File: src/rtl/nibble_frame_assembler.sv
// Hunts for a header nibble, assembles NIBBLES data nibbles MSB-first into one word,
// and holds it on a valid/ready port. Optional XOR parity check: NFA_PARITY_EN.
module nibble_frame_assembler #(
  parameter int         NIBBLES = 4,
  parameter logic [3:0] HEADER  = 4'hA
) (
  input  logic                   clk,
  input  logic                   reset,
  input  logic                   in_valid,
  input  logic [3:0]             in_data,
  output logic                   in_ready,
  output logic                   out_valid,
  output logic [4*NIBBLES-1:0]   out_data,
  input  logic                   out_ready,
  output logic                   par_err,
  output logic [7:0]             err_count,
  output logic                   busy
);

  localparam int         W    = 4 * NIBBLES;
  localparam logic [2:0] LAST = 3'(NIBBLES - 1);

`ifdef NFA_PARITY_EN
  typedef enum logic [1:0] {IDLE, COLLECT, CHECK, HOLD} state_t;
`else
  typedef enum logic [1:0] {IDLE, COLLECT, HOLD} state_t;
`endif

  state_t         r_state;
  logic [2:0]     r_count;
  logic [W-1:0]   r_word;
  logic [W-1:0]   r_out_data;
  logic           w_accept;
  logic [W-1:0]   w_word_next;

`ifdef NFA_PARITY_EN
  logic [3:0]     r_xor;
  logic           r_par_err;
  logic [7:0]     r_err_count;
`endif

  assign w_accept    = in_valid && in_ready;
  assign w_word_next = {r_word[W-5:0], in_data};

  assign in_ready  = (r_state != HOLD);
  assign out_valid = (r_state == HOLD);
  assign busy      = (r_state != IDLE);
  assign out_data  = r_out_data;

`ifdef NFA_PARITY_EN
  assign par_err   = r_par_err;
  assign err_count = r_err_count;
`else
  assign par_err   = 1'b0;
  assign err_count = 8'd0;
`endif

  always_ff @(posedge clk or posedge reset) begin
    if (reset) begin
      r_state    <= IDLE;
      r_count    <= 3'd0;
      r_word     <= '0;
      r_out_data <= '0;
`ifdef NFA_PARITY_EN
      r_xor       <= 4'd0;
      r_par_err   <= 1'b0;
      r_err_count <= 8'd0;
`endif
    end else begin
`ifdef NFA_PARITY_EN
      r_par_err <= 1'b0;
`endif
      case (r_state)
        IDLE: begin
          if (w_accept && (in_data == HEADER)) begin
            r_state <= COLLECT;
            r_count <= 3'd0;
            r_word  <= '0;
`ifdef NFA_PARITY_EN
            r_xor   <= 4'd0;
`endif
          end
        end
        COLLECT: begin
          // A header value here is ordinary data; no resync mid-frame.
          if (w_accept) begin
            r_word  <= w_word_next;
            r_count <= r_count + 3'd1;
`ifdef NFA_PARITY_EN
            r_xor   <= r_xor ^ in_data;
            if (r_count == LAST) r_state <= CHECK;
`else
            if (r_count == LAST) begin
              r_state    <= HOLD;
              r_out_data <= w_word_next;
            end
`endif
          end
        end
`ifdef NFA_PARITY_EN
        CHECK: begin
          if (w_accept) begin
            if (in_data == r_xor) begin
              r_state    <= HOLD;
              r_out_data <= r_word;
            end else begin
              // Bad frame: word is dropped, previous out_data is kept.
              r_state   <= IDLE;
              r_par_err <= 1'b1;
              if (r_err_count != 8'hFF) r_err_count <= r_err_count + 8'd1;
            end
          end
        end
`endif
        HOLD: begin
          if (out_ready) r_state <= IDLE;
        end
        default: r_state <= IDLE;
      endcase
    end
  end

endmodule

File: config.mk
export PLATFORM = ihp-sg13g2
export DESIGN_NAME = nibble_frame_assembler
export DESIGN_NICKNAME = d
export VERILOG_FILES = /design/src/rtl/nibble_frame_assembler.sv
export SDC_FILE = /design/constraint.sdc
export NUM_CORES = 1
export LEC_CHECK = 0
export ABC_AREA = 1
export BUFFER_PORTS_ARGS = -buffer_cell sg13g2_buf_2
export CAP_MARGIN = 5
export CELL_PAD_IN_SITES_DETAIL_PLACEMENT = 0
export CELL_PAD_IN_SITES_GLOBAL_PLACEMENT = 1
export CORE_AREA = 30 30 109 112
export DETAILED_ROUTE_END_ITERATION = 7
export DIE_AREA = 0 0 139 142
export PLACE_DENSITY_LB_ADDON = 0.1
export SYNTH_ARGS = -nofsm -noshare
export SYNTH_HDL_FRONTEND = slang
export SYNTH_SLANG_ARGS = --single-unit
File: constraint.sdc
create_clock -name clk -period 2.36 [get_ports clk]
set_input_delay 0.354 -clock clk [delete_from_list [all_inputs] [get_ports clk]]
set_output_delay 0.354 -clock clk [all_outputs]
set_load 0.01 [all_outputs]
==> PnR_summary.wiki, run 1 <==
{| class="wikitable"
! Metric !! Value
|-
| Result of the run || finished, final reports clean
|-
| Tightest Hold Check Type || in -> reg
|-
| DRC errors left || 0
|-
| Area of the mapped netlist || 0.00273 sq mm
|-
| Worst reg2reg endpoint || out_data[8]$_DFFE_PP0P_
|-
| Max FO, Critical Path || 8
|-
| Remaining number of nets flagged by the antenna check after routing || 0
|-
| Clk slew on worst S/H paths || 40 ps
|-
| Clock Tree Root || sg13g2_buf_4
|-
| Initial antenna violation count || 0
|-
| Cell leakage power || 204 nW
|-
| Reg-to-reg critical path startpoint || r_state[0]$_DFFE_PP0P_
|-
| Final count of negative-setup-slack endpoints || 0
|-
| Number of flip-flops and latches in the synthesized netlist || 33
|-
| Layout filler cell count || 394
|-
| Worst setup path class || reg -> reg
|-
| Register-to-register setup slack || 1120 ps
|-
| Largest net degree at the start of global routing || 9
|-
| Area of the die || 0.0197 sq mm
|-
| Worst clock skew on the final layout || 5.74 ps
|-
| Sum of negative setup slack || 0 ps
|-
| Mapped Avg Cell Area || 15.9 sq um
|-
| Hold violation count in the final report || 0
|-
| Overall die height || 142 microns
|-
| Number of clock sinks || 33
|-
| Peak VDD IR || 0.00463 V
|-
| First element of the critical path || r_state[0]$_DFFE_PP0P_
|-
| Clock latency on the worst-skew pair || 230 ps
|-
| Type of element launching the critical path || flip-flop
|-
| Port buffer count || 26
|-
| Total congestion overflow || 0
|-
| Number of antenna diodes || 0
|-
| Ys Warns || 1
|-
| Relative slew slack || 0.906
|-
| Count of cells along the worst register-to-register path || 6
|-
| Crit share post-route || 0.525
|-
| Total of hold buffers inserted after clock tree synthesis || 0
|-
| Via total after detailed routing || 1140
|-
| Initial Utilization || 0.437
|-
| Area growth from synthesis to final layout || 14.4%
|-
| Data arrival time at the worst-slack endpoint || 1340 ps
|-
| Number of max-fanout violations in the final report || 0
|-
| Std-Cell Core Area || 0.00625 sq mm
|-
| Post-CTS Setup Bufs || 0
|-
| CP endpoint kind || flip-flop
|-
| CTS max path bufs || 2
|-
| Dpl hpwl || 3.81 mm
|-
| Total Routing Usage GR || 0.0356
|-
| Number of buffers inserted during clock tree synthesis || 9
|-
| Total Metal3 wirelength after detailed routing || 2.49 mm
|-
| Drt via density || 5.18
|-
| Final critical delay including setup and external delays || 1240 ps
|-
| Primary flip-flop cell chosen by synthesis mapping || sg13g2_dfrbpq_1
|-
| Net count reported at finish || 223
|-
| Destination of the critical timing path || out_data[8]$_DFFE_PP0P_
|-
| H-tree depth || 3
|-
| First-pass GRT wire length || 7.46 mm
|-
| Leading cell types in the layout, fill and taps excluded || 50 x sg13g2_nand2_1, 33 x sg13g2_dfrbpq_1, 30 x sg13g2_inv_1
|-
| Metal2 routed wirelength after detailed routing || 2.41 mm
|-
| Wire length reported by the detailed router || 4.91 mm
|-
| PD cells || 592 mW/mm^2
|-
| Crit path required time || 2460 ps
|-
| Number of top-level design ports || 36
|-
| Share of cells above drive strength 1 || 0.182
|-
| Width of the chip || 139 microns
|-
| Number of standard cells after synthesis || 172
|-
| Starting DRC count in detailed routing || 50
|-
| Distinct cells, synth || 20
|-
| Post_cts resized || 0
|-
| Final Max Tran Viols || 0
|-
| Max Freq || 806 MHz
|-
| Transition time at the pin with the least slew margin || 235 ps
|-
| Row count || 21
|-
| Max-cap violations || 0
|-
| Gpl congestion || 0.526
|-
| Vias in the first global route || 1177
|-
| DRT Pass-1 Iters || 4
|-
| RSZ-0062 raised after global routing || false
|-
| Wire length on Metal4 || 9 microns
|-
| Most common library cell in the layout ignoring fill and taps || sg13g2_nand2_1
|-
| Final routed wire length divided by cell count || 22.3 microns
|-
| Clock tree from TritonCTS || done
|-
| Post-layout total power || 1.85 mW
|-
| Sequential cell area fraction in the yosys report || 0.592
|-
| N_taps || 0
|}
## kinds of logic after synthesis
kind of cell	Yosys count	share of synthesized area
buf+inv	41	0.116
other cells	1	0.00266
compound gates	19	0.0631
flops	33	0.592
simple gates	78	0.227
## through the flow
stage | hold slack (ps) | util | instance area (sq um) | std cells | setup slack [ps]
finish | 263 | 0.500 | 3120 | 220 | 1120
global route | 258 | 0.500 | 3120 | 220 | 1030
CTS | 257 | 0.500 | 3120 | 220 | 1110
detailed placement | 281 | 0.473 | 2950 | 204 | 963
global placement | 279 | 0.473 | 2950 | 204 | 1000
floorplan | 270 | - | 2790 | 180 | 1230
## cell usage after synthesis, types with 2 or more instances
cell | n | area, sq um
sg13g2_inv_1 | 23 | 125
sg13g2_nand2_2 | 2 | 21.8
sg13g2_buf_1 | 10 | 72.6
sg13g2_nor2_1 | 4 | 29.0
sg13g2_dfrbpq_1 | 33 | 1620
sg13g2_o21ai_1 | 18 | 163
sg13g2_buf_8 | 2 | 47.2
sg13g2_buf_4 | 3 | 43.5
sg13g2_nand2b_1 | 2 | 18.1
sg13g2_nand3_1 | 16 | 145
sg13g2_nand2_1 | 50 | 363
## layout make-up
cell class                      count  area [sq um]  area share
Tie cell                            9          65.3      0.0209
Inverter                           25           143      0.0459
Sequential cell                    33          1620       0.518
Clock inverter                      7          38.1      0.0122
Clock buffer                        9           131      0.0418
Multi-Input combinational cell     97           791       0.253
Timing Repair Buffer               40           337       0.108
## where the power goes
| group | switching (mW) | total, mW | internal (mW) |
|---|---|---|---|
| logic | 0.209 | 0.380 | 0.171 |
| clock network | 0.138 | 0.287 | 0.148 |
| registers | 0.0935 | 1.18 | 1.09 |
## worst max-delay path, stage by stage, from the launching register on
cell             delay, ps
sg13g2_dfrbpq_1        220
sg13g2_nand2_2         100
sg13g2_nor2_2          160
sg13g2_nand2b_1        230
sg13g2_buf_1           170
sg13g2_buf_1           130
sg13g2_o21ai_1          90
## registers in the layout, summed over array words and instances (netlist names)
signal    cells
out_data     16
r_word       12
r_count       3
r_state       2
## worst min path at each step
stage	from	end	depth (start not counted)
after global routing	out_ready	r_state[1]$_DFFE_PP0P_	2
after global placement	r_word[9]$_DFFE_PP0P_	r_word[9]$_DFFE_PP0P_	2
final	out_ready	r_state[1]$_DFFE_PP0P_	2
after CTS	out_ready	r_state[1]$_DFFE_PP0P_	2
after floorplan	r_word[11]$_DFFE_PP0P_	r_word[11]$_DFFE_PP0P_	2
after detailed placement	out_data[4]$_DFFE_PP0P_	out_data[4]$_DFFE_PP0P_	2
## layer usage
layer / global-route usage / vias up / share of wire
Metal1: - / 633 / -
Metal2: 0.0781 / 505 / 0.49
Metal3: 0.0654 / 2 / 0.51
Metal4: 0 / 0 / 0.0018
Metal5: 0 / - / 0
No activity file was read; power rests on OpenSTA's default activity.
==> run 2: changes to the inputs <==
Settings changed: CORE_AREA 30 30 109 112 to 30 30 112 115, DIE_AREA 0 0 139 142 to 0 0 142 145.
Clock period 2.36 ns to 1.26 ns, I/O delays scaled along.
==> run 2 against run 1 <==
  * First-iteration DRC count stayed put
  * Core utilization fell by 3.7 points
  * Critical path depth unchanged
  * Critical path type unchanged
==> PnR_summary.wiki, run 2 (synthesis gave the netlist of run 1 again) <==
{| class="wikitable"
! Metric !! Value
|-
| Number of flip-flops in the largest register || 16 (unchanged)
|-
| Register-to-register setup slack || 170 ps (-950 ps)
|-
| Drt via density || 5.21 (+0.51%)
|-
| Area of the die || 0.0206 sq mm (+4.3%)
|-
| Clock tree from TritonCTS || done
|-
| Net count reported at finish || 224 (+0.45%)
|-
| Data arrival time at the worst-slack endpoint || 1180 ps (-160 ps)
|-
| Smallest setup slack after layout || 172 ps (-948 ps)
|-
| Clock Tree Root || sg13g2_buf_4
|-
| Area growth from synthesis to final layout || 15.0%
|-
| Largest net degree at the start of global routing || 9 (unchanged)
|-
| Std-Cell Core Area || 0.00679 sq mm (+8.6%)
|-
| Remaining number of nets flagged by the antenna check after routing || 0 (unchanged)
|-
| Result of the run || finished, final reports clean
|-
| Most common library cell in the layout ignoring fill and taps || sg13g2_nand2_1
|-
| Clk slew on worst S/H paths || 40 ps (about the same)
|-
| First element of the critical path || r_state[0]$_DFFE_PP0P_
|-
| Count of cells along the worst hold path || 2 (unchanged)
|-
| Type of element launching the critical path || flip-flop
|-
| Count of cells along the worst register-to-register path || 6 (unchanged)
|-
| Row count || 22 (+4.8%)
|-
| Number of top-level design ports || 36 (unchanged)
|-
| Initial antenna violation count || 0 (unchanged)
|-
| Dpl hpwl || 4.14 mm (+8.7%)
|-
| RSZ-0062 raised after global routing || false
|-
| Final Max Tran Viols || 0 (unchanged)
|-
| Final count of negative-setup-slack endpoints || 0 (unchanged)
|-
| Number of buffers inserted during clock tree synthesis || 9 (unchanged)
|-
| Share of cells above drive strength 1 || 0.190 (+0.00823)
|-
| Worst clock skew on the final layout || 1.92 ps (-3.82 ps)
|-
| Worst min-delay path endpoint || r_state[1]$_DFFE_PP0P_
|-
| Port buffer count || 26 (unchanged)
|-
| Sum of negative setup slack || 0 ps (unchanged)
|-
| Reg-to-reg critical path startpoint || r_state[0]$_DFFE_PP0P_
|-
| Total Routing Usage GR || 0.0360 (+0.000404)
|-
| Max FO, Critical Path || 8 (unchanged)
|-
| Cell leakage power || 235 nW (+16%)
|-
| Critical hold path startpoint || out_ready
|-
| DRT Pass-1 Iters || 4 (unchanged)
|-
| Worst reg2reg endpoint || out_data[4]$_DFFE_PP0P_
|-
| Total congestion overflow || 0 (unchanged)
|-
| Hold_ws || 118 ps (-145 ps)
|-
| Final critical delay including setup and external delays || 1090 ps (-152 ps)
|-
| Hold violation count in the final report || 0 (unchanged)
|-
| Initial Utilization || 0.402 (-0.0346)
|-
| Final routed wire length divided by cell count || 23.5 microns (+5.3%)
|-
| Max Freq || 919 MHz (+14%)
|-
| Relative slew slack || 0.909 (+0.00311)
|-
| Transition time at the pin with the least slew margin || 228 ps (-7.81 ps)
|-
| Wire length reported by the detailed router || 5.19 mm (+5.8%)
|-
| Worst setup path class || reg -> reg
|-
| Max-cap violations || 0 (unchanged)
|-
| N_taps || 0 (unchanged)
|-
| Via total after detailed routing || 1151 (+0.96%)
|-
| Crit share post-route || 0.863 (+0.338)
|-
| Number of clock sinks || 33 (unchanged)
|-
| CP endpoint kind || flip-flop
|-
| Starting DRC count in detailed routing || 50 (unchanged)
|-
| H-tree depth || 3 (unchanged)
|-
| Total of hold buffers inserted after clock tree synthesis || 0 (unchanged)
|-
| Number of max-fanout violations in the final report || 0 (unchanged)
|-
| PD cells || 1110 mW/mm^2 (+87%)
|-
| CTS max path bufs || 2 (unchanged)
|-
| First-pass GRT wire length || 7.98 mm (+7.0%)
|-
| Gpl congestion || 0.531 (+1.0%)
|-
| Tightest Hold Check Type || in -> reg
|-
| Leading cell types in the layout, fill and taps excluded || 50 x sg13g2_nand2_1, 33 x sg13g2_dfrbpq_1, 30 x sg13g2_inv_1
|-
| Width of the chip || 142 microns (+2.2%)
|-
| Post_cts resized || 0 (unchanged)
|-
| Peak VDD IR || 0.00466 V (+0.52%)
|-
| Overall die height || 145 microns (+2.1%)
|-
| Post-CTS Setup Bufs || 0 (unchanged)
|-
| Number of antenna diodes || 0 (unchanged)
|-
| Crit path required time || 1350 ps (-1110 ps)
|-
| Worst setup timing slack at the placement stage || 162 ps (-801 ps)
|-
| Vias in the first global route || 1276 (+8.4%)
|-
| DRC errors left || 0 (unchanged)
|-
| Clock latency on the worst-skew pair || 220 ps (about the same)
|}
==> run 2: changes by cell type in the layout (fill, tap and decap cells not counted) <==
cell,previous run,this run
sg13g2_buf_2,26,27
sg13g2_buf_4,9,10
sg13g2_buf_1,14,13
==> run 2: metal layers <==
metal / vias to the layer above / wire, microns / track usage
Metal1: 634 / - / -
Metal2: 498 / 2540 / 0.0778
Metal3: 19 / 2590 / 0.0668
Metal4: 0 / 57 / 0
Metal5: - / 0 / 0
==> run 2: layout make-up <==
class | count | area (sq um)
multi-input combinational | 97 | 791
sequential | 33 | 1620
fill | 438 | 3650
timing repair buffer | 41 | 354
tie | 9 | 65.3
inverter | 25 | 143
clock inverter | 7 | 38.1
clock buffer | 9 | 131
==> run 2: power breakdown <==
group,switching (mW),internal [mW]
Clock,0.257,0.278
Combinational,0.404,0.322
Sequential,0.175,2.04
==> run 2: how the worst max path moves through the flow <==
stage | endpoint | cells past startpoint
floorplan | out_data[0]$_DFFE_PP0P_ | 1
global placement | out_data[14]$_DFFE_PP0P_ | 8
detailed placement | out_data[11]$_DFFE_PP0P_ | 7
CTS | out_data[4]$_DFFE_PP0P_ | 6
global route | out_data[15]$_DFFE_PP0P_ | 6
finish | out_data[4]$_DFFE_PP0P_ | 6
==> run 2: through the flow <==
step           cells  power (mW)  utilization  cell area, sq um
2_1_floorplan    180        2.63            -              2790
3_3_place_gp     205        2.97        0.438              2970
3_5_place_dp     205        2.99        0.438              2970
4_1_cts          221        3.54        0.463              3140
5_1_grt          221        3.70        0.463              3140
6_report         221        3.47        0.463              3140
==> run 2: critical path, stage by stage, from the launching register on <==
cell	delay, ps
sg13g2_dfrbpq_1	220
sg13g2_nand2_2	90
sg13g2_nor2_2	140
sg13g2_nand2b_1	150
sg13g2_buf_4	130
sg13g2_buf_1	130
sg13g2_o21ai_1	100
==> run 3: changes to the inputs <==
--- a/config.mk
+++ b/config.mk
@@ -8,5 +8,4 @@
 export ABC_AREA = 1
 export BUFFER_PORTS_ARGS = -buffer_cell sg13g2_buf_2
-export CAP_MARGIN = 5
 export CELL_PAD_IN_SITES_DETAIL_PLACEMENT = 0
 export CELL_PAD_IN_SITES_GLOBAL_PLACEMENT = 1
@@ -14,4 +13,5 @@
 export DETAILED_ROUTE_END_ITERATION = 7
 export DIE_AREA = 0 0 142 145
+export HOLD_SLACK_MARGIN = 0.1
 export PLACE_DENSITY_LB_ADDON = 0.1
 export SYNTH_ARGS = -nofsm -noshare
==> constraint.sdc (replaced) <==
create_clock -name clk -period 1.26 [get_ports clk]
set_input_delay 0.063 -clock clk [delete_from_list [all_inputs] [get_ports clk]]
set_output_delay 0.063 -clock clk [all_outputs]
set_load 0.01 [all_outputs]
==> run 3 against run 2 <==
  * Die area stayed put
  * Largest power group unchanged
  * Routed wire length about the same
  * Global-route usage up 0.082 points
  * Design area rose by 3.2%
  * Critical path depth is 4 higher
  * Highest routed layer unchanged
==> PnR_summary.wiki, run 3 (synthesis gave the netlist of run 1 again) <==
{| class="wikitable"
! Metric !! Value
|-
| Total congestion overflow || 0 (unchanged)
|-
| Final count of negative-setup-slack endpoints || 0 (unchanged)
|-
| CP endpoint kind || flip-flop
|-
| Max Freq || 937 MHz (+2.0%)
|-
| Largest net degree at the start of global routing || 9 (unchanged)
|-
| Std-Cell Core Area || 0.00679 sq mm (unchanged)
|-
| Vias in the first global route || 1265 (-0.86%)
|-
| Sum of negative setup slack || 0 ps (unchanged)
|-
| Worst reg2reg endpoint || out_data[15]$_DFFE_PP0P_
|-
| Max-cap violations || 0 (unchanged)
|-
| Number of buffers inserted during clock tree synthesis || 9 (unchanged)
|-
| Data arrival time at the worst-slack endpoint || 1180 ps (about the same)
|-
| Most common library cell in the layout ignoring fill and taps || sg13g2_nand2_1
|-
| Initial Utilization || 0.402 (unchanged)
|-
| Internal Pwr Total || 2.65 mW (+0.43%)
|-
| Cell repeated most along the worst path || sg13g2_nand2_1
|-
| Reg-to-reg critical path startpoint || r_count[0]$_DFFE_PP0P_
|-
| DRT Pass-1 Iters || 4 (unchanged)
|-
| Clock latency on the worst-skew pair || 220 ps (about the same)
|-
| Starting DRC count in detailed routing || 50 (unchanged)
|-
| Total Routing Usage GR || 0.0368 (+0.000819)
|-
| H-tree depth || 3 (unchanged)
|-
| Total Metal3 wirelength after detailed routing || 2.53 mm (-2.4%)
|-
| Cell leakage power || 232 nW (-1.3%)
|-
| Final core utilization || 0.477 (+0.0147)
|-
| PD cells || 1080 mW/mm^2 (-2.8%)
|-
| Area of the die || 0.0206 sq mm (unchanged)
|-
| Number of antenna diodes || 0 (unchanged)
|-
| Crit path required time || 1370 ps (+20 ps)
|-
| Clock tree from TritonCTS || done
|-
| Number of max-fanout violations in the final report || 0 (unchanged)
|-
| Design Area, Final || 0.00324 sq mm (+3.2%)
|-
| Max FO, Critical Path || 7 (-1)
|-
| Type of element launching the critical path || input port
|-
| Final critical delay including setup and external delays || 1070 ps (-20.9 ps)
|-
| Number of clock sinks || 33 (unchanged)
|-
| Relative slew slack || 0.907 (-0.00228)
|-
| Register-to-register setup slack || 200 ps (+30 ps)
|-
| Overall die height || 145 microns (unchanged)
|-
| Count of cells along the worst register-to-register path || 4 (-2)
|-
| Number of flip-flops in the largest register || 16 (unchanged)
|-
| Wire length reported by the detailed router || 5.20 mm (about the same)
|-
| Metal2 routed wirelength after detailed routing || 2.63 mm (+3.5%)
|-
| Final Max Tran Viols || 0 (unchanged)
|-
| Peak VDD IR || 0.00639 V (+37%)
|-
| Drt via density || 5.08 (-2.4%)
|-
| Dpl hpwl || 4.07 mm (-1.7%)
|-
| Initial antenna violation count || 0 (unchanged)
|-
| Remaining number of nets flagged by the antenna check after routing || 0 (unchanged)
|-
| DRC errors left || 0 (unchanged)
|-
| Final routed wire length divided by cell count || 22.8 microns (-3.0%)
|-
| Sequential share of power || 0.635 (-0.002)
|-
| Worst setup path class || in -> reg
|-
| Switching share of total power || 0.239 (-0.00139)
|-
| Power dissipated by switching net loads || 834 uW (-0.33%)
|-
| Slowest-stage cell, CP || sg13g2_dlygate4sd3_1
|-
| Cell area after placement || 0.00297 sq mm (about the same)
|-
| Hold violation count in the final report || 0 (unchanged)
|-
| Leading cell types in the layout, fill and taps excluded || 50 x sg13g2_nand2_1, 33 x sg13g2_dfrbpq_1, 30 x sg13g2_inv_1
|-
| Wire length on Metal4 || 34 microns (-40%)
|-
| Clk slew on worst S/H paths || 40 ps (about the same)
|-
| First-pass GRT wire length || 8.13 mm (+1.8%)
|-
| Port buffer count || 26 (unchanged)
|-
| Crit-path max cell delay || 360 ps (+140 ps)
|-
| Via total after detailed routing || 1159 (+0.70%)
|-
| Tightest Hold Check Type || in -> async
|-
| Crit share post-route || 0.847 (-0.0166)
|-
| Row count || 22 (unchanged)
|-
| CTS max path bufs || 2 (unchanged)
|-
| Gpl congestion || 0.526 (-0.94%)
|-
| Worst clock skew on the final layout || 4.30 ps (+2.38 ps)
|-
| Transition time at the pin with the least slew margin || 233 ps (+5.71 ps)
|-
| N_taps || 0 (unchanged)
|-
| Share of cells above drive strength 1 || 0.184 (-0.00583)
|-
| Net count reported at finish || 231 (+3.1%)
|-
| Combinational share of power || 0.211 (+0.002)
|-
| Result of the run || finished, final reports clean
|-
| Width of the chip || 142 microns (unchanged)
|-
| Clock Tree Root || sg13g2_buf_4
|-
| RSZ-0062 raised after global routing || false
|-
| Clock power share || 0.155 (about the same)
|-
| Area growth from synthesis to final layout || 18.6%
|-
| Number of top-level design ports || 36 (unchanged)
|-
| Cell breakdown of the critical path || dlygate4sd3_1 -> buf_2 -> inv_1 -> nor2_2 -> buf_1 -> inv_2 -> buf_1 -> nand2_1 -> nand2_1 -> nand2_1
|}
## run 3: worst max-delay path: cells and delay by family
family,cells,cell delay [ps]
buf+inv,6,880
simple gates,4,250
## run 3: how the worst max path moves through the flow
stage | cells past startpoint | start | endpoint
after detailed placement | 4 | r_count[0]$_DFFE_PP0P_ | out_data[15]$_DFFE_PP0P_
after CTS | 10 | in_valid | r_count[2]$_DFFE_PP0P_
final | 10 | in_valid | r_count[2]$_DFFE_PP0P_
after global placement | 4 | r_count[1]$_DFFE_PP0P_ | out_data[11]$_DFFE_PP0P_
after global routing | 4 | r_count[0]$_DFFE_PP0P_ | out_data[15]$_DFFE_PP0P_
after floorplan | 1 | reset | out_data[0]$_DFFE_PP0P_
## run 3: per-stage QoR
stage                     worst slack (ps)  total power, mW  std cells  hold WS, ps
final                                  193             3.48        228          175
after global routing                  72.0             3.71        228          186
after CTS                              188             3.54        228          188
after detailed placement               217             2.98        206          231
after global placement                 250             2.97        206          232
after floorplan                        417             2.63        180          145
## run 3: layout make-up
class / count / area [sq um]
flip-flops and latches: 33 / 1620
inverters: 25 / 143
clock buffers: 9 / 131
multi-input cells: 97 / 791
clock inverters: 7 / 38.1
tie cells: 9 / 65.3
fillers: 429 / 3550
repair buffers: 48 / 454
## run 3: power by group through the flow
stage                     logic, mW  clock network (mW)  registers, mW
after CTS                     0.761               0.559           2.22
after global routing          0.855               0.604           2.26
final                         0.734               0.539           2.21
after global placement        0.740                   0           2.23
after detailed placement      0.749                   0           2.24
after floorplan               0.390                   0           2.24
## run 3: routing by layer
layer   global-route usage  share of wire  up-vias
Metal5                   0              0        -
Metal1                   -              -      651
Metal2              0.0839           0.51      498
Metal3              0.0649           0.49       10
Metal4                   0         0.0065        0
## run 3: what timing repair did
item                                   CTS  global route
hold buffers                             6             0
resized for setup                        0             0
setup buffers                            0             0
endpoints found under the hold margin   10             0
